### src/rtl/pipelined_prefix_adder_if.sv
// Operand/result bundle for the pipelined prefix adder: request side (a, b, cin, sub, in_tag) and result side.
// Latency: none; this is wiring only.
// Backpressure: in_valid/in_ready on the request side, out_valid/out_ready on the result side.
// Ports: master drives operands and out_ready; slave (the adder) drives in_ready and the result fields.
interface pipelined_prefix_adder_if #(
    parameter int WIDTH = 32,
    parameter int TAG_W = 4
);
    logic             in_valid;
    logic             in_ready;
    logic [WIDTH-1:0] a;
    logic [WIDTH-1:0] b;
    logic             cin;
    logic             sub;
    logic [TAG_W-1:0] in_tag;
    logic             out_valid;
    logic             out_ready;
    logic [WIDTH-1:0] s;
    logic             cout;
    logic             ovf;
    logic             zero;
    logic [TAG_W-1:0] out_tag;

    modport master (
        output in_valid, a, b, cin, sub, in_tag, out_ready,
        input  in_ready, out_valid, s, cout, ovf, zero, out_tag
    );

    modport slave (
        input  in_valid, a, b, cin, sub, in_tag, out_ready,
        output in_ready, out_valid, s, cout, ovf, zero, out_tag
    );
endinterface

### src/rtl/pipelined_prefix_adder.sv
// Pipelined Kogge-Stone adder/subtractor with carry-out, signed-overflow, zero flags and a pass-through tag.
// Latency: NSTG+1 register stages (input register plus one per group of LEVELS_PER_STAGE prefix levels).
// Backpressure: out_valid & ~out_ready freezes every stage, bubbles included, and drops in_ready.
// Ports: clk, reset (synchronous, active high), bus (slave modport carrying both handshakes and data).
module pipelined_prefix_adder #(
    parameter int WIDTH            = 32,
    parameter int LEVELS_PER_STAGE = 2,
    parameter int TAG_W            = 4
) (
    input  logic                     clk,
    input  logic                     reset,
    pipelined_prefix_adder_if.slave  bus
);
    localparam int L    = $clog2(WIDTH);
    localparam int NSTG = (LEVELS_PER_STAGE < 1) ? 1 :
                          (L + LEVELS_PER_STAGE - 1) / LEVELS_PER_STAGE;

    if (WIDTH < 4 || (WIDTH & (WIDTH - 1)) != 0) begin : g_bad_width
        $fatal(1, "pipelined_prefix_adder: WIDTH must be a power of two >= 4");
    end
    if (LEVELS_PER_STAGE < 1 || LEVELS_PER_STAGE > L) begin : g_bad_levels
        $fatal(1, "pipelined_prefix_adder: LEVELS_PER_STAGE must be in 1..log2(WIDTH)");
    end

    // Index 0 of every G/P vector is the virtual bit -1 holding the carry-in
    // (g=c0, p=0); index i+1 is operand bit i.
    logic [NSTG:0]    vld_q;
    logic [WIDTH:0]   g_q  [0:NSTG];
    logic [WIDTH:0]   p_q  [0:NSTG];
    logic [WIDTH-1:0] pb_q [0:NSTG];
    logic [TAG_W-1:0] tag_q[0:NSTG];

    logic [WIDTH:0]   g_d  [1:NSTG];
    logic [WIDTH:0]   p_d  [1:NSTG];

    logic             stall;
    logic [WIDTH-1:0] b_eff;
    logic             c0;

    assign stall = vld_q[NSTG] & ~bus.out_ready;
    assign b_eff = bus.sub ? ~bus.b : bus.b;
    assign c0    = bus.sub ? 1'b1 : bus.cin;

    // One Kogge-Stone level: every position at or above the span combines
    // with the group that ends just below it.
    function automatic logic [2*(WIDTH+1)-1:0] ks_level(
        input logic [WIDTH:0] gi,
        input logic [WIDTH:0] pi,
        input int             k
    );
        logic [WIDTH:0] go;
        logic [WIDTH:0] po;
        int             d;
        go = gi;
        po = pi;
        d  = 1 << k;
        for (int i = d; i <= WIDTH; i++) begin
            go[i] = gi[i] | (pi[i] & gi[i-d]);
            po[i] = pi[i] & pi[i-d];
        end
        return {go, po};
    endfunction

    // Stage st evaluates levels (st-1)*LEVELS_PER_STAGE upward; the last
    // stage simply runs out of levels when L is not a multiple.
    always_comb begin
        logic [WIDTH:0] gt;
        logic [WIDTH:0] pt;
        gt = '0;
        pt = '0;
        for (int st = 1; st <= NSTG; st++) begin
            gt = g_q[st-1];
            pt = p_q[st-1];
            for (int k = 0; k < L; k++) begin
                if (k / LEVELS_PER_STAGE == st - 1) begin
                    {gt, pt} = ks_level(gt, pt, k);
                end
            end
            g_d[st] = gt;
            p_d[st] = pt;
        end
    end

    always_ff @(posedge clk) begin
        if (reset) begin
            vld_q <= '0;
            for (int st = 0; st <= NSTG; st++) begin
                g_q[st]   <= '0;
                p_q[st]   <= '0;
                pb_q[st]  <= '0;
                tag_q[st] <= '0;
            end
        end else if (!stall) begin
            vld_q[0] <= bus.in_valid;
            g_q[0]   <= {bus.a & b_eff, c0};
            p_q[0]   <= {bus.a ^ b_eff, 1'b0};
            pb_q[0]  <= bus.a ^ b_eff;
            tag_q[0] <= bus.in_tag;
            for (int st = 1; st <= NSTG; st++) begin
                vld_q[st] <= vld_q[st-1];
                g_q[st]   <= g_d[st];
                p_q[st]   <= p_d[st];
                pb_q[st]  <= pb_q[st-1];
                tag_q[st] <= tag_q[st-1];
            end
        end
    end

    // After L levels index i (< 2^L = WIDTH) holds the full prefix down to
    // bit -1, i.e. the carry into bit i. The MSB position spans only WIDTH
    // positions, so the carry-out needs one last merge with bit -1.
    logic [WIDTH-1:0] carry;
    logic [WIDTH-1:0] sum;
    logic             cout_w;
    logic             unused_p;

    assign carry    = g_q[NSTG][WIDTH-1:0];
    assign sum      = pb_q[NSTG] ^ carry;
    assign cout_w   = g_q[NSTG][WIDTH] | (p_q[NSTG][WIDTH] & g_q[NSTG][0]);
    assign unused_p = ^p_q[NSTG][WIDTH-1:0];

    assign bus.in_ready  = ~stall;
    assign bus.out_valid = vld_q[NSTG];
    assign bus.s         = sum;
    assign bus.cout      = cout_w;
    assign bus.ovf       = carry[WIDTH-1] ^ cout_w;
    assign bus.zero      = ~|sum;
    assign bus.out_tag   = tag_q[NSTG];
endmodule

### src/flat_wrapper.sv
// flat-port wrapper written by rule: the top's interface ports become plain ports
module pipelined_prefix_adder_flat 
#(
    parameter int WIDTH            = 32,
    parameter int LEVELS_PER_STAGE = 2,
    parameter int TAG_W            = 4
)
  (clk, reset, bus_in_valid, bus_a, bus_b, bus_cin, bus_sub, bus_in_tag, bus_out_ready, bus_in_ready, bus_out_valid, bus_s, bus_cout, bus_ovf, bus_zero, bus_out_tag);
  pipelined_prefix_adder_if #(.WIDTH(WIDTH), .TAG_W(TAG_W)) bus_i ();
  input  logic clk;
  input  logic reset;
  input wire logic [$bits(bus_i.in_valid)-1:0] bus_in_valid;
  input wire logic [$bits(bus_i.a)-1:0] bus_a;
  input wire logic [$bits(bus_i.b)-1:0] bus_b;
  input wire logic [$bits(bus_i.cin)-1:0] bus_cin;
  input wire logic [$bits(bus_i.sub)-1:0] bus_sub;
  input wire logic [$bits(bus_i.in_tag)-1:0] bus_in_tag;
  input wire logic [$bits(bus_i.out_ready)-1:0] bus_out_ready;
  output wire logic [$bits(bus_i.in_ready)-1:0] bus_in_ready;
  output wire logic [$bits(bus_i.out_valid)-1:0] bus_out_valid;
  output wire logic [$bits(bus_i.s)-1:0] bus_s;
  output wire logic [$bits(bus_i.cout)-1:0] bus_cout;
  output wire logic [$bits(bus_i.ovf)-1:0] bus_ovf;
  output wire logic [$bits(bus_i.zero)-1:0] bus_zero;
  output wire logic [$bits(bus_i.out_tag)-1:0] bus_out_tag;
  assign bus_i.in_valid = bus_in_valid;
  assign bus_i.a = bus_a;
  assign bus_i.b = bus_b;
  assign bus_i.cin = bus_cin;
  assign bus_i.sub = bus_sub;
  assign bus_i.in_tag = bus_in_tag;
  assign bus_i.out_ready = bus_out_ready;
  assign bus_in_ready = bus_i.in_ready;
  assign bus_out_valid = bus_i.out_valid;
  assign bus_s = bus_i.s;
  assign bus_cout = bus_i.cout;
  assign bus_ovf = bus_i.ovf;
  assign bus_zero = bus_i.zero;
  assign bus_out_tag = bus_i.out_tag;
  pipelined_prefix_adder #(.WIDTH(WIDTH), .LEVELS_PER_STAGE(LEVELS_PER_STAGE), .TAG_W(TAG_W)) u_core (.clk(clk), .reset(reset), .bus(bus_i));
endmodule
### config.mk
export PLATFORM = ihp-sg13g2
export DESIGN_NAME = pipelined_prefix_adder_flat
export DESIGN_NICKNAME = d
export VERILOG_FILES = /design/src/rtl/pipelined_prefix_adder_if.sv /design/src/rtl/pipelined_prefix_adder.sv /design/src/flat_wrapper.sv
export SDC_FILE = /design/constraint.sdc
export NUM_CORES = 1
export LEC_CHECK = 0
export ABC_AREA = 1
export ABC_CLOCK_PERIOD_IN_PS = 1000
export BUFFER_PORTS_ARGS = -buffer_cell sg13g2_buf_2
export CAP_MARGIN = 20
export CORE_ASPECT_RATIO = 1.75
export CORE_MARGIN = 22
export CORE_UTILIZATION = 59
export CTS_CLUSTER_SIZE = 6
export DETAILED_ROUTE_END_ITERATION = 8
export PLACE_DENSITY = 0.82
export SLEW_MARGIN = 20
export SYNTH_ARGS = -nofsm -noshare
export SYNTH_HDL_FRONTEND = slang
export SYNTH_SLANG_ARGS = --single-unit
### constraint.sdc
create_clock -name clk -period 1 [get_ports clk]
set_input_delay 0.2 -clock clk [delete_from_list [all_inputs] [get_ports clk]]
set_output_delay 0.2 -clock clk [all_outputs]
set_load 0.005 [all_outputs]
==> results of run 1 <==
-- flip-flops by register name, indices dropped and copies added (netlist names) --
| register | count |
|---|---|
| u_core.g_q | 132 |
| u_core.pb_q | 127 |
| u_core.p_q | 48 |
| u_core.tag_q | 16 |
| u_core.vld_q | 4 |
-- through the flow --
step / utilization, % / std cells / power, mW / setup slack, ns / setup TNS, ns
final: 91.7 / 2324 / 36.0 / -0.348 / -48.33
after CTS: 83.8 / 2252 / 34.3 / -0.307 / -10.50
after global placement: 70.4 / 2141 / 20.3 / -0.135 / -16.06
after global routing: 91.7 / 2324 / 36.4 / -0.448 / -69.85
after floorplan: - / 1905 / 19.7 / 0.0892 / 0
after detailed placement: 70.5 / 2145 / 20.4 / -0.323 / -30.85
-- power breakdown --
part           switching [mW]  internal [mW]  total (mW)
combinational            1.49           1.24        2.72
sequential              0.434           18.4        18.9
clock                    4.91           9.51        14.4
-- cells by family (layout without fill, tap and decap cells) --
family / after synthesis / in the layout / share of synthesized area [%]
buffers and inverters: 257 / 676 / 7.44
AO/OA/AOI/OAI: 459 / 459 / 15.8
other: 1 / 327 / 0.0268
flip-flops: 327 / 327 / 59.2
AND/OR/NAND/NOR: 443 / 443 / 12.6
XOR/XNOR: 92 / 92 / 4.94
-- metal layers --
layer | share of wire (%) | GRT usage [%] | vias up
Metal4 | 21 | 4.66 | 122
Metal3 | 34 | 18.4 | 2035
Metal1 | - | - | 6585
Metal5 | 0.63 | 0 | -
Metal2 | 44 | 41.2 | 7960
-- worst min path at each step --
stage,from,end,cells past startpoint
2_1_floorplan,reset,u_core.vld_q[3]$_SDFFE_PP0N_,1
3_3_place_gp,u_core.tag_q[1][2]$_SDFFCE_PN0P_,u_core.tag_q[2][2]$_SDFFCE_PN0P_,2
3_5_place_dp,u_core.tag_q[1][2]$_SDFFCE_PN0P_,u_core.tag_q[2][2]$_SDFFCE_PN0P_,2
4_1_cts,reset,u_core.vld_q[3]$_SDFFE_PP0N_,2
5_1_grt,reset,u_core.vld_q[3]$_SDFFE_PP0N_,2
6_report,reset,u_core.vld_q[3]$_SDFFE_PP0N_,2
-- area by class of cell --
type                       instances  area [sq um]  area share [%]
tie                              327          2370            5.72
multi-input combinational        994          9810            23.7
clock buffer                      66          2970            7.16
inverter                         173          1000            2.41
timing repair buffer             437          9230            22.2
sequential                       327         16100            38.8
-- synthesized netlist by cell type (all sizes together) --
| cell type | instances |
|---|---|
| a21oi | 67 |
| nand2b | 48 |
| nand2 | 316 |
| nor2 | 35 |
| o21ai | 348 |
| dfrbpq | 327 |
| tiehi | 1 |
| nand3 | 23 |
| a22oi | 27 |
| xor2 | 60 |
| nor3 | 14 |
| a21o | 17 |
| xnor2 | 32 |
| nand4 | 7 |
| buf | 84 |
| inv | 173 |
-- what timing repair did --
action,4_1_cts,5_1_grt
gates resized for setup,317,349
endpoints found under the setup margin,235,356
hold buffers,0,0
setup buffers,46,102
pin swaps,48,96
==> flow_summary.toml, run 1 <==
[logic_synthesis]
yosys.area.top_type = "dfrbpq_1"
ys_seq_area_share_pct = 59.2
synth_cells = 1579
synth_top_area_share_pct = 59.2
yosysWarnings = 1
yosys-top-cells-area = "dfrbpq_1 59%, o21ai_1 12%, nand2_1 8.5%"
synth.distinct_cells = 23
ys_seq_elements = 327
netlist_area_sq_um = 27100
avgSynthCellArea_sq_um = 17.1

[final_layout]
final_cell_area_sq_um = 41500
insertedDiodeCount = 0
layout_commonest_cell = "o21ai_1"
final_nets = 2398
layout_common_cells = "348 x o21ai_1, 327 x tiehi, 286 x dfrbpq_1, 186 x buf_16, 174 x nand2_2"
nFillCells = 857
drive_gt1_share_pct = 27.9
area_growth_pct = 53.3

[placement]
dpl_cell_area_sq_um = 31900
place_congestion = 0.522
io_buffer_count = 114
dp.final_hpwl_um = 44000

[timing]
max_freq_mhz = 742
min_period_over_period_pct = 135
setup_viol = 344
max_slew.worst_pin.slew_ns = 0.324
fin_ws_ns = -0.348
rsz0062_at_grt = "true"
min_period_ns = 1.35
drv_fanout = 0
slew_violations = 0
relSlewSlack_pct = 87.1
whs_ns = 0.0492
skew_ns = 0.0102
hold_viol = 0

[setup_path]
crit_buf_inv = 1
rr_endpoint = "u_core.g_q[0][73]$_SDFFCE_PN0P_"
path_class = "reg -> out"
max_stage_delay_ns = 0.18
cp.depth = 7
critical-path-top-delay-family = "simple AND/OR/NAND/NOR gates"
reg2reg_from = "u_core.vld_q[3]$_SDFFE_PP0N_"
ff2ff_path_depth = 10
startpoint = "u_core.pb_q[3][1]$_SDFFCE_PN0P_"
cp.required_ns = 0.80
rrSetupSlack_ns = -0.27
crit_arrival_ns = 1.15
cp-endpoint = "bus_zero"
critical_path.cell_chain = "xor2_1 > nor2_1 > nand2_2 > nor2_2 > nand2_2 > nor2_2 > buf_2"
end_kind = "output port"
critical_path.slowest_cell = "dfrbpq_1"
critPathMaxFanout = 2
start_kind = "flip-flop"

[clock_network]
clk_latency_ns = 0.29
cts_buffer_depth = 3
cts_root_buf = "buf_16"
numCtsBuffers = 64
clk_pin_slew_ns = 0.02
cts_tree = "done"
htreeDepth = 3
clock-sinks = 327

[grt]
grt_overflow = 0
grt_max_degree = 9
grt_pass1_vias = 14500
grt_pass1_wl_um = 115000
grtUsageTotal_pct = 15.3
antenna_found_initial = 0

[floorplanning]
dieWidth_um = 206
die-height_um = 327
start_util_pct = 59.8
tap_cells = 0
die_area_sq_um = 67400
row_count = 74
coreArea_sq_um = 45200
ios = 115

[run_status]
status = "finished with violations"
violations = "setup timing"

[detailed_routing]
vias = 16700
wl_metal2_um = 45300
routedWlPerCell_um = 43.9
drt_iter0_drc = 2125
post-route-drc-count = 0
drt_pass1_iterations = 5
antenna_left = 0
drt-total-wl_um = 102000
wl_metal3_um = 34400
wl_metal4_um = 21800
vias_per_cell = 7.19

[pwr]
p_leak_nw = 791
ir_drop_mv = 16.0
power_density_nw_per_um2 = 868

[min_path]
hold_path.class = "in -> reg"

[flow_run]
drv_cap = 0
No activity file was read; power rests on OpenSTA's default activity.
==> run 2: changes to the inputs <==
==> constraint.sdc (replaced) <==
create_clock -name clk -period 1 [get_ports clk]
set_input_delay 0.1 -clock clk [delete_from_list [all_inputs] [get_ports clk]]
set_output_delay 0.1 -clock clk [all_outputs]
set_load 0.005 [all_outputs]
==> run 2 against run 1 <==
  * The flow still finishes with violations (setup timing)
  * Combinational power hardly changed
  * Final cell count is 2.0% lower
  * Clock power hardly changed
  * Sequential power hardly changed
  * Via count is 6.1% lower
  * Wire length is 14% lower
  * Critical path depth is 1 higher
  * Hold slack worse by 0.011 ns
  * Critical path type is now reg -> reg
  * Highest routed layer unchanged
==> flow_summary.toml, run 2 (synthesis gave the netlist of run 1 again) <==
[run_status]
status = "finished with violations"
violations = "setup timing"

[detailed_routing]
routedWlPerCell_um = 38.7
antenna_left = 0
post-route-drc-count = 0
drt_pass1_iterations = 5
vias = 15700
drt_iter0_drc = 1835
drt-total-wl_um = 88100
vias_per_cell = 6.88

[final_layout]
layout_common_cells = "348 x o21ai_1, 327 x tiehi, 316 x dfrbpq_1, 203 x nand2_1, 171 x inv_1"
largest_reg_flops = 132
reg_top3 = "u_core.g_q (132), u_core.pb_q (127), u_core.p_q (48)"
drive_gt1_share_pct = 23.1
final_cells = 2278
insertedDiodeCount = 0
final_nets = 2352
area_growth_pct = 47.4
post-route-util_pct = 88.1
largest-register = "u_core.g_q"
layout_commonest_cell = "o21ai_1"
final_cell_area_sq_um = 39900

[floorplanning]
row_count = 74
start_util_pct = 59.8
dieWidth_um = 206
coreArea_sq_um = 45200
tap_cells = 0
die_area_sq_um = 67400
ios = 115
die-height_um = 327

[setup_path]
cp.required_ns = 1.13
path_common_cell = "buf_16"
critical-path-top-delay-family = "buffers and inverters"
startpoint = "u_core.vld_q[3]$_SDFFE_PP0N_"
crit_arrival_ns = 1.31
crit_buf_inv = 4
start_kind = "flip-flop"
path_class = "reg -> reg"
reg2reg_from = "u_core.vld_q[3]$_SDFFE_PP0N_"
critPathMaxFanout = 7
critical_path.cell_chain = "nand2b_2 > nand2b_2 > inv_4 > buf_16 > buf_16 > buf_16 > nand3_1 > o21ai_1"
end_kind = "flip-flop"
critical_path.slowest_cell = "dfrbpq_2"
max_stage_delay_ns = 0.19

[timing]
skew_ns = 0.0159
slew_violations = 0
max_slew.worst_pin.slew_ns = 0.310
fin_ws_ns = -0.189
min_period_ns = 1.19
whs_ns = 0.0385
max_freq_mhz = 841
min_period_over_period_pct = 119
relSlewSlack_pct = 87.6
setup_viol = 292
hold_viol = 0
rsz0062_at_grt = "true"
drv_fanout = 0

[clock_network]
htreeDepth = 3
cts_tree = "done"
clock-sinks = 327
clk_pin_slew_ns = 0.02
cts_buffer_depth = 3
clk_latency_ns = 0.29
cts_root_buf = "buf_16"
numCtsBuffers = 64

[pwr]
total_power_mw = 35.7
power_density_nw_per_um2 = 894
ir_drop_mv = 13.7
p_leak_nw = 829

[placement]
io_buffer_count = 114
place_congestion = 0.523
dp_cells = 2114
dpl_cell_area_sq_um = 31600
dp.final_hpwl_um = 43700

[min_path]
hold_path.class = "in -> reg"
worstHoldStart = "bus_a[6]"

[grt]
grtUsageTotal_pct = 12.6
grt_pass1_vias = 13100
grt_pass1_wl_um = 97100
grt_overflow = 0
grt_max_degree = 9
antenna_found_initial = 0

[flow_run]
drv_cap = 0
[run 2: changes by cell type in the layout (fill, tap and decap cells not counted), sizes merged]
cell         change
buf             -78
dlygate4sd3     +32
[run 2: path summary, 6_finish.rpt]
kind / slack, ns / cells after the start / end
worst min-delay path: 0.04 / 3 / u_core.g_q[0][7]$_SDFFCE_PN0P_
worst min register to register: 0.29 / 2 / u_core.tag_q[3][1]$_SDFFCE_PN0P_
worst max register to register: -0.19 / 8 / u_core.g_q[0][55]$_SDFFCE_PN0P_
worst max-delay path: -0.19 / 8 / u_core.g_q[0][55]$_SDFFCE_PN0P_
[run 2: metrics by stage]
step,setup slack (ns),setup TNS [ns]
final,-0.189,-17.09
after global routing,-0.299,-30.02
after CTS,-0.208,-0.612
after detailed placement,-0.223,-8.84
after global placement,-0.0455,-0.957
after floorplan,0.151,0
[run 2: repair_timing]
action | 4_1_cts | 5_1_grt
pin swaps | 21 | 130
setup buffers | 19 | 61
hold buffers | 32 | 0
hold endpoints to repair | 32 | 0
setup endpoints to repair | 204 | 319
gates resized for setup | 108 | 363
[run 2: layout make-up]
cell class	instances	area, sq um
tie cells	327	2370
repair buffers	391	7940
inverters	173	976
flip-flops and latches	327	16000
fillers	1039	5370
clock buffers	66	2970
multi-input cells	994	9580
[run 2: where the power goes]
group | internal (mW) | switching [mW] | total [mW]
Sequential | 18.4 | 0.388 | 18.8
Combinational | 1.34 | 1.37 | 2.71
Clock | 9.51 | 4.63 | 14.1
[run 2: routing by layer]
metal | up-vias | GRT usage [%] | wire length (um)
Metal1 | 6513 | - | -
Metal2 | 7537 | 35.0 | 41800
Metal3 | 1579 | 15.4 | 30200
Metal4 | 55 | 2.61 | 15900
Metal5 | - | 0 | 239
[run 2: worst register-to-register path, delay by kind of cell (launching register included)]
family | cells | stage delay, ns
AOI/OAI and AO/OA | 1 | 0.17
buffers and inverters | 4 | 0.35
DFF | 1 | 0.19
and+or+nand+nor | 3 | 0.34
